===== config.mk =====
export PLATFORM = ihp-sg13g2
export DESIGN_NAME = subckt_probe_scheduler_flat
export DESIGN_NICKNAME = d
export VERILOG_FILES = /design/src/rtl/subckt_probe_scheduler_pkg.sv /design/src/rtl/subckt_probe_scheduler_if.sv /design/src/rtl/subckt_probe_scheduler_arbiter.sv /design/src/rtl/subckt_probe_scheduler.sv /design/src/flat_wrapper.sv
export SDC_FILE = /design/constraint.sdc
export NUM_CORES = 1
export LEC_CHECK = 0
export ABC_CLOCK_PERIOD_IN_PS = 1100
export BUFFER_PORTS_ARGS = -buffer_cell sg13g2_buf_4
export CORE_AREA = 35 35 98 101
export DETAILED_ROUTE_END_ITERATION = 10
export DIE_AREA = 0 0 133 136
export PLACE_DENSITY = 0.75
export SETUP_SLACK_MARGIN = 0.05
export SLEW_MARGIN = 20
export SYNTH_ARGS = -nofsm -noshare
export SYNTH_HDL_FRONTEND = slang
export SYNTH_SLANG_ARGS = --single-unit
export TNS_END_PERCENT = 10

===== constraint.sdc =====
create_clock -name I1470_clk -period 1.1 [get_ports I1470_clk]
set_input_delay 0.165 -clock I1470_clk [delete_from_list [all_inputs] [get_ports I1470_clk]]
set_output_delay 0.165 -clock I1470_clk [all_outputs]
set_load 0.05 [all_outputs]

===== src/rtl/subckt_probe_scheduler_pkg.sv =====
// Shared types and defaults for the subcircuit probe scheduler.
package subckt_probe_pkg;

    typedef enum logic [1:0] {
        IDLE    = 2'd0,
        APPLY   = 2'd1,
        RESPOND = 2'd2
    } state_t;

    localparam int DEF_NREQ  = 4;
    localparam int DEF_VEC_W = 4;
    localparam int DEF_HOLD  = 3;

    // Width of a requester index; never narrower than one bit.
    function automatic int id_width(input int n);
        return (n <= 2) ? 1 : $clog2(n);
    endfunction

endpackage


===== src/rtl/subckt_probe_scheduler_if.sv =====
// Harness-side request/response bus plus the subcircuit drive/observe pair.
interface subckt_probe_scheduler_if
    import subckt_probe_pkg::*;
#(
    parameter int NREQ  = DEF_NREQ,
    parameter int VEC_W = DEF_VEC_W
) ();
    localparam int ID_W = id_width(NREQ);

    logic [NREQ-1:0]       req_valid;
    logic [NREQ*VEC_W-1:0] req_vec;
    logic [NREQ-1:0]       req_ready;
    logic [VEC_W-1:0]      dut_in;
    logic                  dut_out;
    logic                  rsp_valid;
    logic                  rsp_ready;
    logic [ID_W-1:0]       rsp_id;
    logic                  rsp_bit;
    logic                  busy;

    // Test harness / subcircuit side.
    modport master (
        output req_valid, req_vec, dut_out, rsp_ready,
        input  req_ready, dut_in, rsp_valid, rsp_id, rsp_bit, busy
    );

    // Scheduler side.
    modport slave (
        input  req_valid, req_vec, dut_out, rsp_ready,
        output req_ready, dut_in, rsp_valid, rsp_id, rsp_bit, busy
    );
endinterface


===== src/rtl/subckt_probe_scheduler_arbiter.sv =====
// Combinational round-robin picker: first valid requester at or above rr_ptr, with wrap.
module subckt_rr_arbiter
    import subckt_probe_pkg::*;
#(
    parameter int NREQ = DEF_NREQ,
    parameter int ID_W = id_width(NREQ)
) (
    input  logic [NREQ-1:0] req,
    input  logic [ID_W-1:0] rr_ptr,
    output logic [NREQ-1:0] grant,
    output logic [ID_W-1:0] grant_idx,
    output logic            any_grant
);
    int              pos;
    logic [ID_W-1:0] idx;

    // Scan NREQ positions starting at rr_ptr; the first hit wins.
    always_comb begin
        grant     = '0;
        grant_idx = '0;
        any_grant = 1'b0;
        pos       = 0;
        idx       = '0;
        for (int i = 0; i < NREQ; i++) begin
            pos = int'(rr_ptr) + i;
            if (pos >= NREQ) pos = pos - NREQ;
            idx = ID_W'(pos);
            if (!any_grant && req[idx]) begin
                any_grant  = 1'b1;
                grant[idx] = 1'b1;
                grant_idx  = idx;
            end
        end
    end
endmodule


===== src/rtl/subckt_probe_scheduler.sv =====
// Shares one registered subcircuit among NREQ requesters: grant, hold vector, capture, respond.
module subckt_probe_scheduler
    import subckt_probe_pkg::*;
#(
    parameter int NREQ  = DEF_NREQ,
    parameter int VEC_W = DEF_VEC_W,
    parameter int HOLD  = DEF_HOLD
) (
    input  logic                    I1470_clk,
    input  logic                    I1477_rst,
    subckt_probe_scheduler_if.slave bus
);
    localparam int ID_W  = id_width(NREQ);
    localparam int CNT_W = (HOLD < 2) ? 1 : $clog2(HOLD + 1);

    state_t           state, state_nxt;
    logic [ID_W-1:0]  rr_ptr;
    logic [CNT_W-1:0] hold_cnt;
    logic [ID_W-1:0]  id_latch;
    logic [VEC_W-1:0] vec_latch;
    logic [NREQ-1:0]  grant;
    logic [ID_W-1:0]  grant_idx;
    logic             any_grant;
    logic             take;
    logic             capture;
    logic [ID_W-1:0]  rsp_id_r;
    logic             rsp_bit_r;

    subckt_rr_arbiter #(.NREQ(NREQ), .ID_W(ID_W)) u_arb (
        .req       (bus.req_valid),
        .rr_ptr    (rr_ptr),
        .grant     (grant),
        .grant_idx (grant_idx),
        .any_grant (any_grant)
    );

    // State register.
    always_ff @(posedge I1470_clk) begin
        if (I1477_rst) state <= IDLE;
        else           state <= state_nxt;
    end

    // Next-state and handshake decode; reset suppresses any grant in its cycle.
    always_comb begin
        state_nxt = state;
        take      = 1'b0;
        capture   = 1'b0;
        case (state)
            IDLE: begin
                if (any_grant && !I1477_rst) begin
                    take      = 1'b1;
                    state_nxt = APPLY;
                end
            end
            APPLY: begin
                if (hold_cnt == CNT_W'(HOLD - 1)) begin
                    capture   = 1'b1;
                    state_nxt = RESPOND;
                end
            end
            RESPOND: begin
                if (bus.rsp_ready) state_nxt = IDLE;
            end
            default: state_nxt = IDLE;
        endcase
    end

    // Control registers: round-robin pointer, hold counter, response fields.
    always_ff @(posedge I1470_clk) begin
        if (I1477_rst) begin
            rr_ptr    <= '0;
            hold_cnt  <= '0;
            rsp_id_r  <= '0;
            rsp_bit_r <= 1'b0;
        end else begin
            if (take) begin
                rr_ptr   <= (grant_idx == ID_W'(NREQ - 1)) ? '0 : grant_idx + ID_W'(1);
                hold_cnt <= '0;
            end else if (state == APPLY) begin
                hold_cnt <= hold_cnt + CNT_W'(1);
            end
            if (capture) begin
                rsp_bit_r <= bus.dut_out;
                rsp_id_r  <= id_latch;
            end
        end
    end

    // Granted vector and ID latch; only observed outside IDLE, so left unreset.
    always_ff @(posedge I1470_clk) begin
        if (take) begin
            vec_latch <= bus.req_vec[int'(grant_idx)*VEC_W +: VEC_W];
            id_latch  <= grant_idx;
        end
    end

    assign bus.req_ready = (state == IDLE && !I1477_rst) ? grant : '0;
    assign bus.dut_in    = (state == IDLE) ? '0 : vec_latch;
    assign bus.rsp_valid = (state == RESPOND);
    assign bus.busy      = (state != IDLE);
    assign bus.rsp_id    = rsp_id_r;
    assign bus.rsp_bit   = rsp_bit_r;
endmodule


===== src/flat_wrapper.sv =====
// flat-port wrapper written by rule: the top's interface ports become plain ports
module subckt_probe_scheduler_flat import subckt_probe_pkg::*;
#(
    parameter int NREQ  = DEF_NREQ,
    parameter int VEC_W = DEF_VEC_W,
    parameter int HOLD  = DEF_HOLD
)
  (I1470_clk, I1477_rst, bus_req_valid, bus_req_vec, bus_dut_out, bus_rsp_ready, bus_req_ready, bus_dut_in, bus_rsp_valid, bus_rsp_id, bus_rsp_bit, bus_busy);
  subckt_probe_scheduler_if #(.NREQ(NREQ), .VEC_W(VEC_W)) bus_i ();
  input  logic I1470_clk;
  input  logic I1477_rst;
  input wire logic [$bits(bus_i.req_valid)-1:0] bus_req_valid;
  input wire logic [$bits(bus_i.req_vec)-1:0] bus_req_vec;
  input wire logic [$bits(bus_i.dut_out)-1:0] bus_dut_out;
  input wire logic [$bits(bus_i.rsp_ready)-1:0] bus_rsp_ready;
  output wire logic [$bits(bus_i.req_ready)-1:0] bus_req_ready;
  output wire logic [$bits(bus_i.dut_in)-1:0] bus_dut_in;
  output wire logic [$bits(bus_i.rsp_valid)-1:0] bus_rsp_valid;
  output wire logic [$bits(bus_i.rsp_id)-1:0] bus_rsp_id;
  output wire logic [$bits(bus_i.rsp_bit)-1:0] bus_rsp_bit;
  output wire logic [$bits(bus_i.busy)-1:0] bus_busy;
  assign bus_i.req_valid = bus_req_valid;
  assign bus_i.req_vec = bus_req_vec;
  assign bus_i.dut_out = bus_dut_out;
  assign bus_i.rsp_ready = bus_rsp_ready;
  assign bus_req_ready = bus_i.req_ready;
  assign bus_dut_in = bus_i.dut_in;
  assign bus_rsp_valid = bus_i.rsp_valid;
  assign bus_rsp_id = bus_i.rsp_id;
  assign bus_rsp_bit = bus_i.rsp_bit;
  assign bus_busy = bus_i.busy;
  subckt_probe_scheduler #(.NREQ(NREQ), .VEC_W(VEC_W), .HOLD(HOLD)) u_core (.I1470_clk(I1470_clk), .I1477_rst(I1477_rst), .bus(bus_i));
endmodule

* Word level (Yosys, flattened, before mapping) *
Index checks and enable logic that the tools add are counted.

operators by class
  $add $sub $neg = 9
  magnitude comparators = 12
  equality and inequality tests = 7
  shifts and indexed selects = 1
  muxes and demuxes = 43
  bitwise gates (word level) = 3
  reduce and logical (&&, ||, !) cells = 17

operators with widths
  cell                                                                count
  2-to-1 mux 2 bit                                                    12
  2-to-1 mux 4 bit                                                    6
  2-to-1 mux 1 bit                                                    16
  indexed part select 16 x 5 -> 4 bit                                 1
  less-than comparator 2 x 3 -> 1 bit (second input constant)         4
  bitwise OR 4 bit                                                    3
  greater-or-equal comparator 3 bit (second input constant)           3
  logical AND 1 bit                                                   9
  binary-select mux 1 bit (select 2 bit)                              4
  demux 1 bit (select 2 bit)                                          4
  greater-or-equal comparator 2 x 1 -> 1 bit (second input constant)  4
  subtractor 2 x 1 -> 2 bit (second input constant)                   4
  adder 2 x 2 -> 3 bit (second input constant)                        2
  == test 2 bit (second input constant)                               3
  one-hot mux 2 bit (3 select lines)                                  1
  adder 2 x 1 -> 2 bit (second input constant)                        2
  logical NOT 1 bit                                                   4
  != test 2 x 1 -> 1 bit (second input constant)                      2
  adder 2 x 1 -> 3 bit (second input constant)                        1
  greater-or-equal comparator 2 x 3 -> 1 bit (second input constant)  1
  AND reduction 3 bit                                                 1
  == test 2 x 1 -> 1 bit (second input constant)                      1
  logical NOT 2 bit                                                   1
  != test 2 bit (second input constant)                               1
  2 further kinds                                                     2

word-level totals
  register bits after elaboration = 15
  output and inout port bits = 13

* Logic depth before layout (Yosys ltp) *
Gate-level depths: netlist (run 1).

  word-level depth = 18
  gate-level depth with buffers = 6

* Modules after synthesis *
From an unflattened synthesis (run 1), not the netlist that was laid out.

second synthesis, totals
  cell total of the unflattened synthesis = 110
  area, all modules = 1,821.6 µm²

by module, submodules not included
  module                  instances  cells an instance  area an instance (µm²)  sequential area each (µm²)
  subckt_probe_scheduler  1          75                 1,504.1                 734.8
  subckt_rr_arbiter       1          35                 317.5                   0.0

* Worst setup path after synthesis (run 1) *
No wires, ideal clock.

  path type = reg-to-reg
  from = reg u_core.rr_ptr[0]
  to = reg u_core.vec_latch[0]
  arrival = 0.947 ns
  data required time = 0.978 ns
  slack = 0.031 ns
  stages on the path, launching flop included = 7
  path buffers = 1
  period minus slack after synthesis = 1.069 ns
  path through = dfrbpq_1 nand2b_1 o21ai_1 a221oi_1 buf_4 mux4_1 mux2_1

between the ends
  longest elaborated chain between the ends = 17
  elaborated cells between the ends (all ways) = 41

RTL lines
  element                                                                        line                          source
  from (decl)                                                                    subckt_probe_scheduler.sv:17  logic [ID_W-1:0] rr_ptr;
  from (signal assigned)                                                         subckt_probe_scheduler.sv:77  rr_ptr <= (grant_idx == ID_W'(NREQ - 1)) ? '0 : grant_idx + ID_W'(1);
  parallel branches: the longest is 17 deep, another holds adder 2 x 1 -> 3 bit  -
  to (signal assigned)                                                           subckt_probe_scheduler.sv:92  vec_latch <= bus.req_vec[int'(grant_idx)*VEC_W +: VEC_W];
  to (decl)                                                                      subckt_probe_scheduler.sv:20  logic [VEC_W-1:0] vec_latch;

Several ways; the timed one is not identified. The select of a mux whose other input is x is not followed.
A chain may end at the register's enable or synchronous reset.

* Worst setup path in the final report (run 1) *
  from = reg u_core.rr_ptr[0]
  to = reg u_core.vec_latch[3]

The elaborated chain is that of the path after synthesis.

==> out/qor.yml, run 1 <==
floorplanning:
  n_tap_cell: 0
  die_width_um: 133
  dieHeight_um: 136
  core_mm2: 0.003803
  floorplan.die_area_mm2: 0.01809
  boundaryPins: 37
  rows: 16
  start_util_pct: 44.56
worst_setup_path:
  reg2reg_from: "u_core.rr_ptr[0]$_SDFFE_PP0P_"
  timing.setup.critical_path_class: "flip-flop to flip-flop"
  end_kind: "flip-flop"
  reg2reg_slack_ps: -110
  worstRegToRegCells: 7
  worstPathArrival_ps: 1280
  timing.critical_path.from_type: "flip-flop"
  regToRegEndpoint: "u_core.vec_latch[3]$_DFFE_PP_"
  crit_required_ps: 1170
  critical_path_peak_fanout: 6
grt:
  grt_antenna_before_repair: 0
  global_route_wire_length_before_repair_mm: 6.573
  first_global_vias: 928
  largest_net_degree_at_the_start_of_global_routing: 9
  grt.total_usage_pct: 3.459
  globalRouteOverflowTotal: 0
detailed_routing:
  avgRoutedWirePerCell_um: 25.91
  detailroute.via_count: 953
  remaining_routing_drc_violations: 0
  route.final.wire_length_mm: 4.561
  viasPerCell: 5.415
  ant_nets: 0
  detailed_router_s_first_iteration_violation_count: 37
  dr.pass1.iters: 4
pwr:
  sequentialPowerShare_pct: 56.3
  power_per_cell_area_mw_per_mm2: 608.7
  pwr-share-clk_pct: 15.7
  netSwitchingFraction_pct: 23.03
  leakage_nw: 98.44
  intPower_mw: 1.194
  peakVddDrop_mv: 6.439
  comb_power_share_pct: 28.0
  netSwitchingPower_mw: 0.3574
finish:
  area_growth_pct: 50.43
  layout.cells.most_common_list: "36 x sg13g2_buf_4, 17 x sg13g2_buf_1, 15 x sg13g2_tiehi, 13 x sg13g2_dfrbpq_1, 11 x sg13g2_inv_1"
  antenna_cells_inserted: 0
  layout.cells.most_common: "sg13g2_buf_4"
  stdcell_count: 176
  layout.filler_cells: 188
  final_layout_size_suffix_gt1_share_pct: 31.82
  fin_nets: 199
clock_tree:
  cts-buffers-inserted: 5
  tritoncts: "built"
  clock_tree.buffer_depth: 2
  htreeDepth: 2
  worst_skew_pair.late_latency_ps: 190
  clk_root_buffer_cell: "sg13g2_buf_2"
  worst_setup_hold_path_clk_slew_ps: 50
  clock_sinks: 15
timing:
  rsz0062_at_grt: "true"
  final-max-slew-violation-count: 0
  timing_worst_slew_pin_value_ps: 232.0
  maxClockFrequency_ghz: 0.8277
  timing.clock.skew_ps: 11.98
  timing.setup.tns_ps: -733.8
  setup_viol: 8
  final.period_utilization_pct: 109.8
  hold_violations: 0
  setup_ws_post_layout_ps: -108.1
  period_minus_slack_ps: 1208
  pins_over_their_fanout_limit: 0
  rel_slew_slack_pct: 90.75
placement:
  placement.io_buffers: 36
  numPlacedInstances: 166
  post-dp-hpwl_mm: 3.909
  globalplace.congestion: 0.5636
synth:
  synth.avg_cell_area_um2: 16.78
  syn_inst: 101
  synth.yosys.warnings: 1
  seq_area_frac_synth_pct: 43.37
  synth_seq_cells: 15
  synthesized_area_mm2: 0.001695
  netlist-cell-type-count: 29
flow_run:
  maxCapViolations: 0
status:
  outcome: "finished, violations left"
  violations: "setup timing"
min_path:
  class_of_the_tightest_hold_or_removal_check: "input port to flip-flop"
  worst_hold_path.num_cells: 3
  worst_hold_path.endpoint: "u_core.bus.rsp_bit$_SDFFE_PP0P_"
  holdCritStartpoint: "bus_dut_out"
state kept, by name (all words and copies together) (netlist names):
signal,flops
u_core.vec_latch,4
u_core.bus.rsp_id,2
u_core.hold_cnt,2
u_core.id_latch,2
u_core.rr_ptr,2
u_core.state,2
u_core.bus.rsp_bit,1
metal layers:
metal / global-route usage, % / wire length (um) / share of wire (%) / up-vias
Metal1: - / - / - / 499
Metal2: 8.139 / 2343 / 51 / 431
Metal3: 5.941 / 2150 / 47 / 23
Metal4: 0 / 66 / 1.4 / 0
Metal5: 0 / 0 / 0 / -
power groups by stage:
stage          clock (mW)  combinational [mW]  sequential (mW)
6_report            0.243               0.435            0.874
5_1_grt             0.281               0.467            0.878
4_1_cts             0.253               0.432            0.873
3_5_place_dp            0               0.417            0.883
3_3_place_gp            0               0.406            0.882
2_1_floorplan           0               0.276            0.872
worst max path at each step:
stage / startpoint / endpoint / slack (ps) / depth (start not counted)
2_1_floorplan: u_core.rr_ptr[0]$_SDFFE_PP0P_ / u_core.vec_latch[0]$_DFFE_PP_ / 40 / 6
3_5_place_dp: bus_req_valid[0] / u_core.vec_latch[3]$_DFFE_PP_ / -50 / 7
4_1_cts: u_core.rr_ptr[0]$_SDFFE_PP0P_ / bus_req_ready[3] / -130 / 6
5_1_grt: u_core.rr_ptr[0]$_SDFFE_PP0P_ / bus_req_ready[3] / -220 / 6
3_3_place_gp: bus_req_valid[0] / u_core.vec_latch[2]$_DFFE_PP_ / -8 / 7
6_report: u_core.rr_ptr[0]$_SDFFE_PP0P_ / u_core.vec_latch[3]$_DFFE_PP_ / -110 / 7
cells in the mapped netlist, drive strengths merged:
cell	number	area, um^2
nand3b	1	12.70
a21o	1	12.70
mux2	5	92.53
nor4	1	10.89
buf	4	54.43
dfrbpq	15	734.8
a221oi	2	29.03
and2	3	27.22
or2	1	10.89
nor2	5	36.29
a22oi	4	43.39
and3	2	25.40
nor3	2	25.40
a21oi	10	96.16
o21ai	6	54.43
nand4	1	10.89
nand2b	10	90.72
nor2b	8	76.20
nand2	5	36.29
tiehi	1	7.258
inv	10	54.43
mux4	4	152.4
cell type report:
class	instances	area [um^2]	share of cell area [%]
clock buffer	7	59.88	2.349
tie	15	108.9	4.270
inverter	10	54.43	2.135
sequential	15	738.5	28.97
timing repair buffer	57	729.4	28.61
clock inverter	1	5.443	0.2135
multi-input combinational	71	852.8	33.45
timing repair:
item                                    in CTS  in global routing
hold buffers                                 0                  0
setup buffers                                2                  0
endpoints found under the setup margin       8                 17
pin swaps                                    2                  2
gates resized for setup                      4                  4
worst max-delay path: stages (launching register included):
cell	delay (ps)
sg13g2_dfrbpq_2	210
sg13g2_nand2b_1	90
sg13g2_o21ai_1	50
sg13g2_a221oi_1	140
sg13g2_buf_4	130
sg13g2_buf_4	120
sg13g2_mux4_1	230
sg13g2_mux2_1	120
cell families after synthesis:
family / after synthesis / synth area share [%]
AOI/OAI and AO/OA: 23 / 13.91
and+or+nand+nor: 39 / 21.42
other: 1 / 0.4283
buffers and inverters: 14 / 6.425
DFF: 15 / 43.37
muxes: 9 / 14.46
per-stage QoR:
step	util [%]	cell area (um^2)	setup slack [ps]	power, mW	hold WS (ps)
detailed placement	63.64	2420	-45.39	1.300	291.7
floorplan	-	1798	39.26	1.148	268.7
finish	67.03	2549	-108.1	1.552	154.4
CTS	66.51	2529	-131.9	1.558	146.2
global placement	63.64	2420	-8.410	1.288	284.5
global route	67.03	2549	-216.5	1.625	132.3
Power figures use the tool's default switching activity.
==> run 2, diff against run 1 <==
--- a/config.mk
+++ b/config.mk
@@ -11,7 +11,7 @@
 export DETAILED_ROUTE_END_ITERATION = 10
 export DIE_AREA = 0 0 133 136
 export PLACE_DENSITY = 0.75
-export SETUP_SLACK_MARGIN = 0.05
+export SETUP_SLACK_MARGIN = 0.5
 export SLEW_MARGIN = 20
 export SYNTH_ARGS = -nofsm -noshare
 export SYNTH_HDL_FRONTEND = slang
==> run 2 against run 1 <==
Effect of this change:
- the flow still finishes with violations (setup timing)
- clock skew about the same
- design area up 5.8%
- core utilization rose by 3.9 points
- critical path depth shrank 1
- die area stayed put
- routed wire length is 2.9% higher
- register-to-register slack barely moved
- sequential power barely moved
- fmax down 0.51%
- sequential cell count did not move
- largest cell class unchanged
- highest routed layer unchanged
==> out/qor.yml, run 2 (synthesized netlist as in run 1, its figures left out) <==
floorplanning:
  dieHeight_um: 136  # unchanged
  floorplan.die_area_mm2: 0.01809  # unchanged
  n_tap_cell: 0  # unchanged
  rows: 16  # unchanged
  boundaryPins: 37  # unchanged
  die_width_um: 133  # unchanged
  start_util_pct: 44.56  # unchanged
  core_mm2: 0.003803  # unchanged
pwr:
  peakVddDrop_mv: 6.215  # -3.5%
  leakage_nw: 94.49  # -4.0%
  power_per_cell_area_mw_per_mm2: 584.9  # -3.9%
worst_setup_path:
  crit_required_ps: 940  # -230 ps
  timing.critical_path.from_type: "flip-flop"
  critical_path_peak_fanout: 4  # -2
  timing.setup.critical_path_class: "flip-flop to output pin"
  worstPathArrival_ps: 1050  # -230 ps
  end_kind: "output pin"
status:
  violations: "setup timing"
  outcome: "finished, violations left"
grt:
  grt_antenna_before_repair: 0  # unchanged
  grt_use_metal4_pct: 0  # unchanged
  global_route_wire_length_before_repair_mm: 6.775  # +3.1%
  largest_net_degree_at_the_start_of_global_routing: 9  # unchanged
  grt.total_usage_pct: 3.553  # +0.094 points
  globalRouteOverflowTotal: 0  # unchanged
  grt_busiest_layer: "Metal2"
  first_global_vias: 935  # +0.75%
  grt.metal2_usage_pct: 8.570  # +0.43 points
  grt_use_metal3_pct: 5.941  # unchanged
finish:
  area_growth_pct: 59.10
  layout.cells.most_common_list: "31 x sg13g2_buf_4, 24 x sg13g2_buf_1, 15 x sg13g2_tiehi, 11 x sg13g2_inv_1, 10 x sg13g2_nand2b_1"
  top_register: "u_core.vec_latch"
  fin_nets: 207  # +4.0%
  largest_register_ff_count: 4  # unchanged
  antenna_cells_inserted: 0  # unchanged
  final_layout_size_suffix_gt1_share_pct: 38.04  # +6.2 points
  finalCoreUtilization_pct: 70.90  # +3.9 points
  layout.cells.most_common: "sg13g2_buf_4"
  layout.filler_cells: 168  # -11%
timing:
  setup_viol: 9  # +1
  hold_violations: 0  # unchanged
  final-max-slew-violation-count: 0  # unchanged
  rsz0062_at_grt: "true"
  setup_ws_post_layout_ps: -114.4  # -6.247 ps
  pins_over_their_fanout_limit: 0  # unchanged
  final.period_utilization_pct: 110.4  # +0.57 points
  maxClockFrequency_ghz: 0.8235  # -0.51%
  period_minus_slack_ps: 1214  # +6.247 ps
  rel_slew_slack_pct: 91.08  # +0.33 points
  timing_worst_slew_pin_value_ps: 223.8  # -8.176 ps
  timing.clock.skew_ps: 12.21  # +0.2263 ps
clock_tree:
  clock_sinks: 15  # unchanged
  worst_setup_hold_path_clk_slew_ps: 50  # about the same
  clk_root_buffer_cell: "sg13g2_buf_2"
  tritoncts: "built"
  clock_tree.buffer_depth: 2  # unchanged
  cts-buffers-inserted: 5  # unchanged
  worst_skew_pair.late_latency_ps: 190  # about the same
  ctsHoldBuffers: 0  # unchanged
  htreeDepth: 2  # unchanged
placement:
  place_ws_ps: -45.39  # unchanged
  globalplace.congestion: 0.5636  # unchanged
  placement.io_buffers: 36  # unchanged
  post-dp-hpwl_mm: 3.909  # unchanged
flow_run:
  maxCapViolations: 0  # unchanged
detailed_routing:
  avgRoutedWirePerCell_um: 25.51  # -1.6%
  detailroute.via_count: 960  # +0.73%
  detailed_router_s_first_iteration_violation_count: 55  # +49%
  route.final.wire_length_mm: 4.694  # +2.9%
  viasPerCell: 5.217  # -3.6%
  ant_nets: 0  # unchanged
  dr.pass1.iters: 4  # unchanged
  remaining_routing_drc_violations: 0  # unchanged
min_path:
  class_of_the_tightest_hold_or_removal_check: "input port to flip-flop"
-- run 2: final timing paths --
check	startpoint	to	slack, ps	depth (start not counted)
min reg2reg	u_core.bus.rsp_id[1]$_SDFFE_PP0P_	u_core.bus.rsp_id[1]$_SDFFE_PP0P_	320	2
min	bus_dut_out	u_core.bus.rsp_bit$_SDFFE_PP0P_	140	3
max reg2reg	u_core.rr_ptr[0]$_SDFFE_PP0P_	u_core.vec_latch[3]$_DFFE_PP_	-110	7
max	u_core.rr_ptr[0]$_SDFFE_PP0P_	bus_req_ready[3]	-110	6
-- run 2: critical path: stages, from the launching register on --
cell,delay [ps]
sg13g2_dfrbpq_2,210
sg13g2_nand2b_1,90
sg13g2_o21ai_1,50
sg13g2_a221oi_1,140
sg13g2_buf_4,130
sg13g2_and3_1,140
sg13g2_buf_8,100
-- run 2: metrics by stage --
stage	instance area [um^2]	instances	TNS [ps]	hold slack (ps)	total power, mW
finish	2696	184	-878.6	144.3	1.577
global route	2696	184	-1688	122.2	1.650
CTS	2636	184	-856.2	146.2	1.574
detailed placement	2420	166	-185.4	291.7	1.300
global placement	2420	166	-26.66	284.5	1.288
floorplan	1798	115	0	268.7	1.148
-- run 2: repair_timing --
item,4_1_cts,5_1_grt
setup endpoints to repair,28,28
setup buffers,10,0
pin swaps,5,8
resized for setup,11,16
gates cloned,0,0
-- run 2: final cells by class --
type | count | area (um^2) | share of cell area (%)
clock buffer | 7 | 59.88 | 2.221
clock inverter | 1 | 5.443 | 0.2019
inverter | 10 | 54.43 | 2.019
multi-input combinational | 71 | 887.2 | 32.91
sequential | 15 | 745.7 | 27.66
tie | 15 | 108.9 | 4.038
timing repair buffer | 65 | 834.6 | 30.96
-- run 2: per-layer routing --
layer / routed length [um] / share of wire (%) / vias to the layer above
Metal5: 0 / 0 / -
Metal1: - / - / 518
Metal3: 2164 / 46 / 28
Metal2: 2435 / 52 / 414
Metal4: 94 / 2.0 / 0
-- run 2: power breakdown --
group	switching, mW	internal (mW)	total, mW
clock	0.132	0.113	0.245
combinational	0.200	0.255	0.455
sequential	0.0352	0.842	0.877
==> run 3, diff against run 2 <==
--- a/config.mk
+++ b/config.mk
@@ -7,13 +7,14 @@
 export LEC_CHECK = 0
 export ABC_CLOCK_PERIOD_IN_PS = 1100
 export BUFFER_PORTS_ARGS = -buffer_cell sg13g2_buf_4
-export CORE_AREA = 35 35 98 101
+export CORE_MARGIN = 35
+export CORE_UTILIZATION = 46
 export DETAILED_ROUTE_END_ITERATION = 10
-export DIE_AREA = 0 0 133 136
-export PLACE_DENSITY = 0.75
+export PLACE_DENSITY = 0.78
 export SETUP_SLACK_MARGIN = 0.5
 export SLEW_MARGIN = 20
 export SYNTH_ARGS = -nofsm -noshare
 export SYNTH_HDL_FRONTEND = slang
+export SYNTH_HIERARCHICAL = 1
 export SYNTH_SLANG_ARGS = --single-unit
 export TNS_END_PERCENT = 10
==> run 3 against run 2 <==
Effect of this change:
- critical endpoint is now bus_req_ready[0]
- synthesized cell count up 8.9%
- critical path depth unchanged
- combinational power down 3%
- sequential share of layout area down 0.36 points
- register-to-register slack better by 130 ps
- fmax up 4.7%
- clock skew up 1.1 ps
- core utilization up 5.9 points
- hold slack worse by 31 ps
- design area up 1.5%
- routed wire length up 6.2%
- worst setup slack better by 54 ps
- critical path type unchanged
- the flow still finishes with violations (setup timing)
==> out/qor.yml, run 3 <==
status:
  outcome: "finished, violations left"
  violations: "setup timing"
placement:
  place_ws_ps: 13.01  # +58.40 ps
  numPlacedInstances: 162  # -2.4%
  placement.io_buffers: 36  # unchanged
  postPlaceCellArea_mm2: 0.002437  # +0.67%
  post-dp-hpwl_mm: 3.922  # +0.34%
  globalplace.congestion: 0.5340  # -5.3%
finish:
  area.sequential_um2: 747.5  # +0.24%
  top_register: "u_core/vec_latch"
  fin_nets: 199  # -3.9%
  layout.cells.most_common: "sg13g2_buf_4"
  final_layout_size_suffix_gt1_share_pct: 42.05  # +4.0 points
  largest_register_ff_count: 4  # unchanged
  finalCoreUtilization_pct: 76.79  # +5.9 points
  stdcell_count: 176  # -4.3%
  area_growth_pct: 50.30
  layout.cells.most_common_list: "26 x sg13g2_buf_4, 15 x sg13g2_tiehi, 13 x sg13g2_buf_8"
  multi_input_comb_area_um2: 954.4  # +7.6%
  finish.instance_area_mm2: 0.002738  # +1.5%
  antenna_cells_inserted: 0  # unchanged
  layout.filler_cells: 147  # -13%
worst_setup_path:
  critical_path_peak_fanout: 6  # +2
  worstPathArrival_ps: 1000  # -50 ps
  crit_top_cell: "sg13g2_buf_8"
  timing.setup.critical_path_class: "flip-flop to output pin"
  worst_path_buffer_plus_inverter_count: 2  # unchanged
  end_kind: "output pin"
  reg2reg_slack_ps: 20  # +130 ps
  timing.critical_path.from_type: "flip-flop"
  cpLargestDelayFamily: "flip-flops"
  path_cells: "buf_8, nand2_1, a21o_1, a21oi_2, and2_2, buf_8"
  regToRegEndpoint: "u_core/rr_ptr[1]$_SDFFE_PP0P_"
  highest_delay_cell_along_the_critical_path: "sg13g2_dfrbpq_2"
  crit_required_ps: 940  # about the same
  critical_path.max_stage_delay_ps: 230  # +20 ps
  reg2reg_from: "u_core/rr_ptr[1]$_SDFFE_PP0P_"
  worstRegToRegCells: 8  # +1
timing:
  timing.setup.tns_ps: -152.3  # +726.3 ps
  final.period_utilization_pct: 105.5  # -4.9 points
  setup_ws_post_layout_ps: -60.16  # +54.19 ps
  rsz0062_at_grt: "true"
  finalHoldWorstSlack_ps: 113.3  # -31.03 ps
  rel_slew_slack_pct: 90.17  # -0.90 points
  period_minus_slack_ps: 1160  # -54.19 ps
  timing.clock.skew_ps: 13.29  # +1.081 ps
  timing_worst_slew_pin_value_ps: 246.5  # +22.68 ps
  setup_viol: 4  # -5
  maxClockFrequency_ghz: 0.8619  # +4.7%
  pins_over_their_fanout_limit: 0  # unchanged
  hold_violations: 0  # unchanged
  final-max-slew-violation-count: 0  # unchanged
clock_tree:
  worst_skew_pair.late_latency_ps: 190  # about the same
  htreeDepth: 2  # unchanged
  clk_root_buffer_cell: "sg13g2_buf_2"
  tritoncts: "built"
  cts-buffers-inserted: 5  # unchanged
  clock_tree.buffer_depth: 2  # unchanged
  worst_setup_hold_path_clk_slew_ps: 50  # about the same
  clock_sinks: 15  # unchanged
detailed_routing:
  dr.pass1.iters: 4  # unchanged
  viasPerCell: 5.551  # +6.4%
  route.final.wire_length_mm: 4.983  # +6.2%
  avgRoutedWirePerCell_um: 28.31  # +11%
  ant_nets: 0  # unchanged
  detailroute.via_count: 977  # +1.8%
  remaining_routing_drc_violations: 0  # unchanged
  detailed_router_s_first_iteration_violation_count: 53  # -3.6%
min_path:
  holdCritStartpoint: "I1477_rst"
  worst_hold_path.endpoint: "u_core/bus.rsp_bit$_SDFFE_PP0P_"
  worst_hold_path.num_cells: 2  # -1
  class_of_the_tightest_hold_or_removal_check: "input port to flip-flop"
synth:
  synth_seq_cells: 15  # unchanged
  netlist-cell-type-count: 26  # -10%
  dominant_cells_by_area_after_synthesis: "sg13g2_dfrbpq_1 40%, sg13g2_mux4_1 8.4%, sg13g2_mux2_2 6.6%"
  synth.avg_cell_area_um2: 16.56  # -1.3%
  synthesized_area_mm2: 0.001822  # +7.5%
  synth.yosys.warnings: 5  # +4
  yosys.area.top_type_share_pct: 40.34  # -3.0 points
  synth_top_flop_cell: "sg13g2_dfrbpq_1"
  seq_area_frac_synth_pct: 40.34  # -3.0 points
  post-synth-top-area-cell: "sg13g2_dfrbpq_1"
  synth.most_common_cell: "sg13g2_dfrbpq_1"
  syn_inst: 110  # +8.9%
  synthTopCellsByCount: "15 x sg13g2_dfrbpq_1, 11 x sg13g2_a21oi_1, 11 x sg13g2_inv_1"
floorplanning:
  rows: 15  # -1
  die_width_um: 132.9  # about the same
  floorplan.die_area_mm2: 0.01767  # -2.3%
  dieHeight_um: 132.9  # -2.3%
  start_util_pct: 51.09  # +6.5 points
  boundaryPins: 37  # unchanged
  n_tap_cell: 0  # unchanged
  core_mm2: 0.003565  # -6.2%
pwr:
  power_per_cell_area_mw_per_mm2: 565.6  # -3.3%
  leakage_nw: 80.42  # -15%
  finalPower_mw: 1.548  # -1.8%
  peakVddDrop_mv: 3.398  # -45%
grt:
  first_global_vias: 987  # +5.6%
  globalRouteOverflowTotal: 0  # unchanged
  largest_net_degree_at_the_start_of_global_routing: 9  # unchanged
  grt_antenna_before_repair: 0  # unchanged
  global_route_wire_length_before_repair_mm: 6.876  # +1.5%
  grt.total_usage_pct: 3.622  # +0.069 points
flow_run:
  maxCapViolations: 0  # unchanged
[run 3: worst reg2reg max path: stages, from the launching register on]
cell	delay, ps
sg13g2_dfrbpq_2	220
sg13g2_buf_1	100
sg13g2_a21oi_2	80
sg13g2_o21ai_1	70
sg13g2_a22oi_1	120
sg13g2_buf_8	120
sg13g2_xor2_1	110
sg13g2_nor2_1	50
sg13g2_nor3_1	80
[run 3: what timing repair did]
item	CTS	global route
pin swaps	7	9
resized for setup	23	9
hold buffers	0	0
endpoints found under the setup margin	28	28
setup buffers	5	1
[run 3: how the worst max path moves through the flow]
stage,cells after the start,to,from,slack (ps)
floorplan,7,u_core/vec_latch[0]$_DFFE_PP_,u_core/rr_ptr[1]$_SDFFE_PP0P_,40
global placement,7,u_core/vec_latch[3]$_DFFE_PP_,bus_req_valid[0],50
detailed placement,6,u_core/rr_ptr[0]$_SDFFE_PP0P_,bus_req_valid[1],10
CTS,6,bus_req_ready[2],u_core/rr_ptr[1]$_SDFFE_PP0P_,-20
global route,6,bus_req_ready[0],u_core/rr_ptr[1]$_SDFFE_PP0P_,-120
finish,6,bus_req_ready[0],u_core/rr_ptr[1]$_SDFFE_PP0P_,-60
[run 3: where the power goes]
group	internal, mW	switching (mW)	total, mW
combinational	0.251	0.192	0.443
sequential	0.830	0.0285	0.859
clock	0.113	0.134	0.247
[run 3: cell families after synthesis]
family / Yosys count / synth area share (%)
buffers and inverters: 15 / 8.765
other: 1 / 0.3984
AO/OA/AOI/OAI: 22 / 12.15
AND/OR/NAND/NOR: 44 / 20.62
flip-flops: 15 / 40.34
multiplexers: 12 / 16.93
XOR/XNOR: 1 / 0.7968
[run 3: layout make-up]
class,instances,share of cell area [%]
inverters,11,2.518
clock buffers,7,2.187
repair buffers,48,28.96
multi-input cells,79,34.86
flip-flops and latches,15,27.30
tie cells,15,3.976
clock inverters,1,0.1988
[run 3: metal layers]
layer / part of all wire, % / global-route usage, % / vias up / wire (um)
Metal5: 0 / 0 / - / 0
Metal4: 2.5 / 0 / 0 / 126
Metal3: 44 / 6.059 / 24 / 2201
Metal2: 53 / 8.692 / 449 / 2655
Metal1: - / - / 504 / -
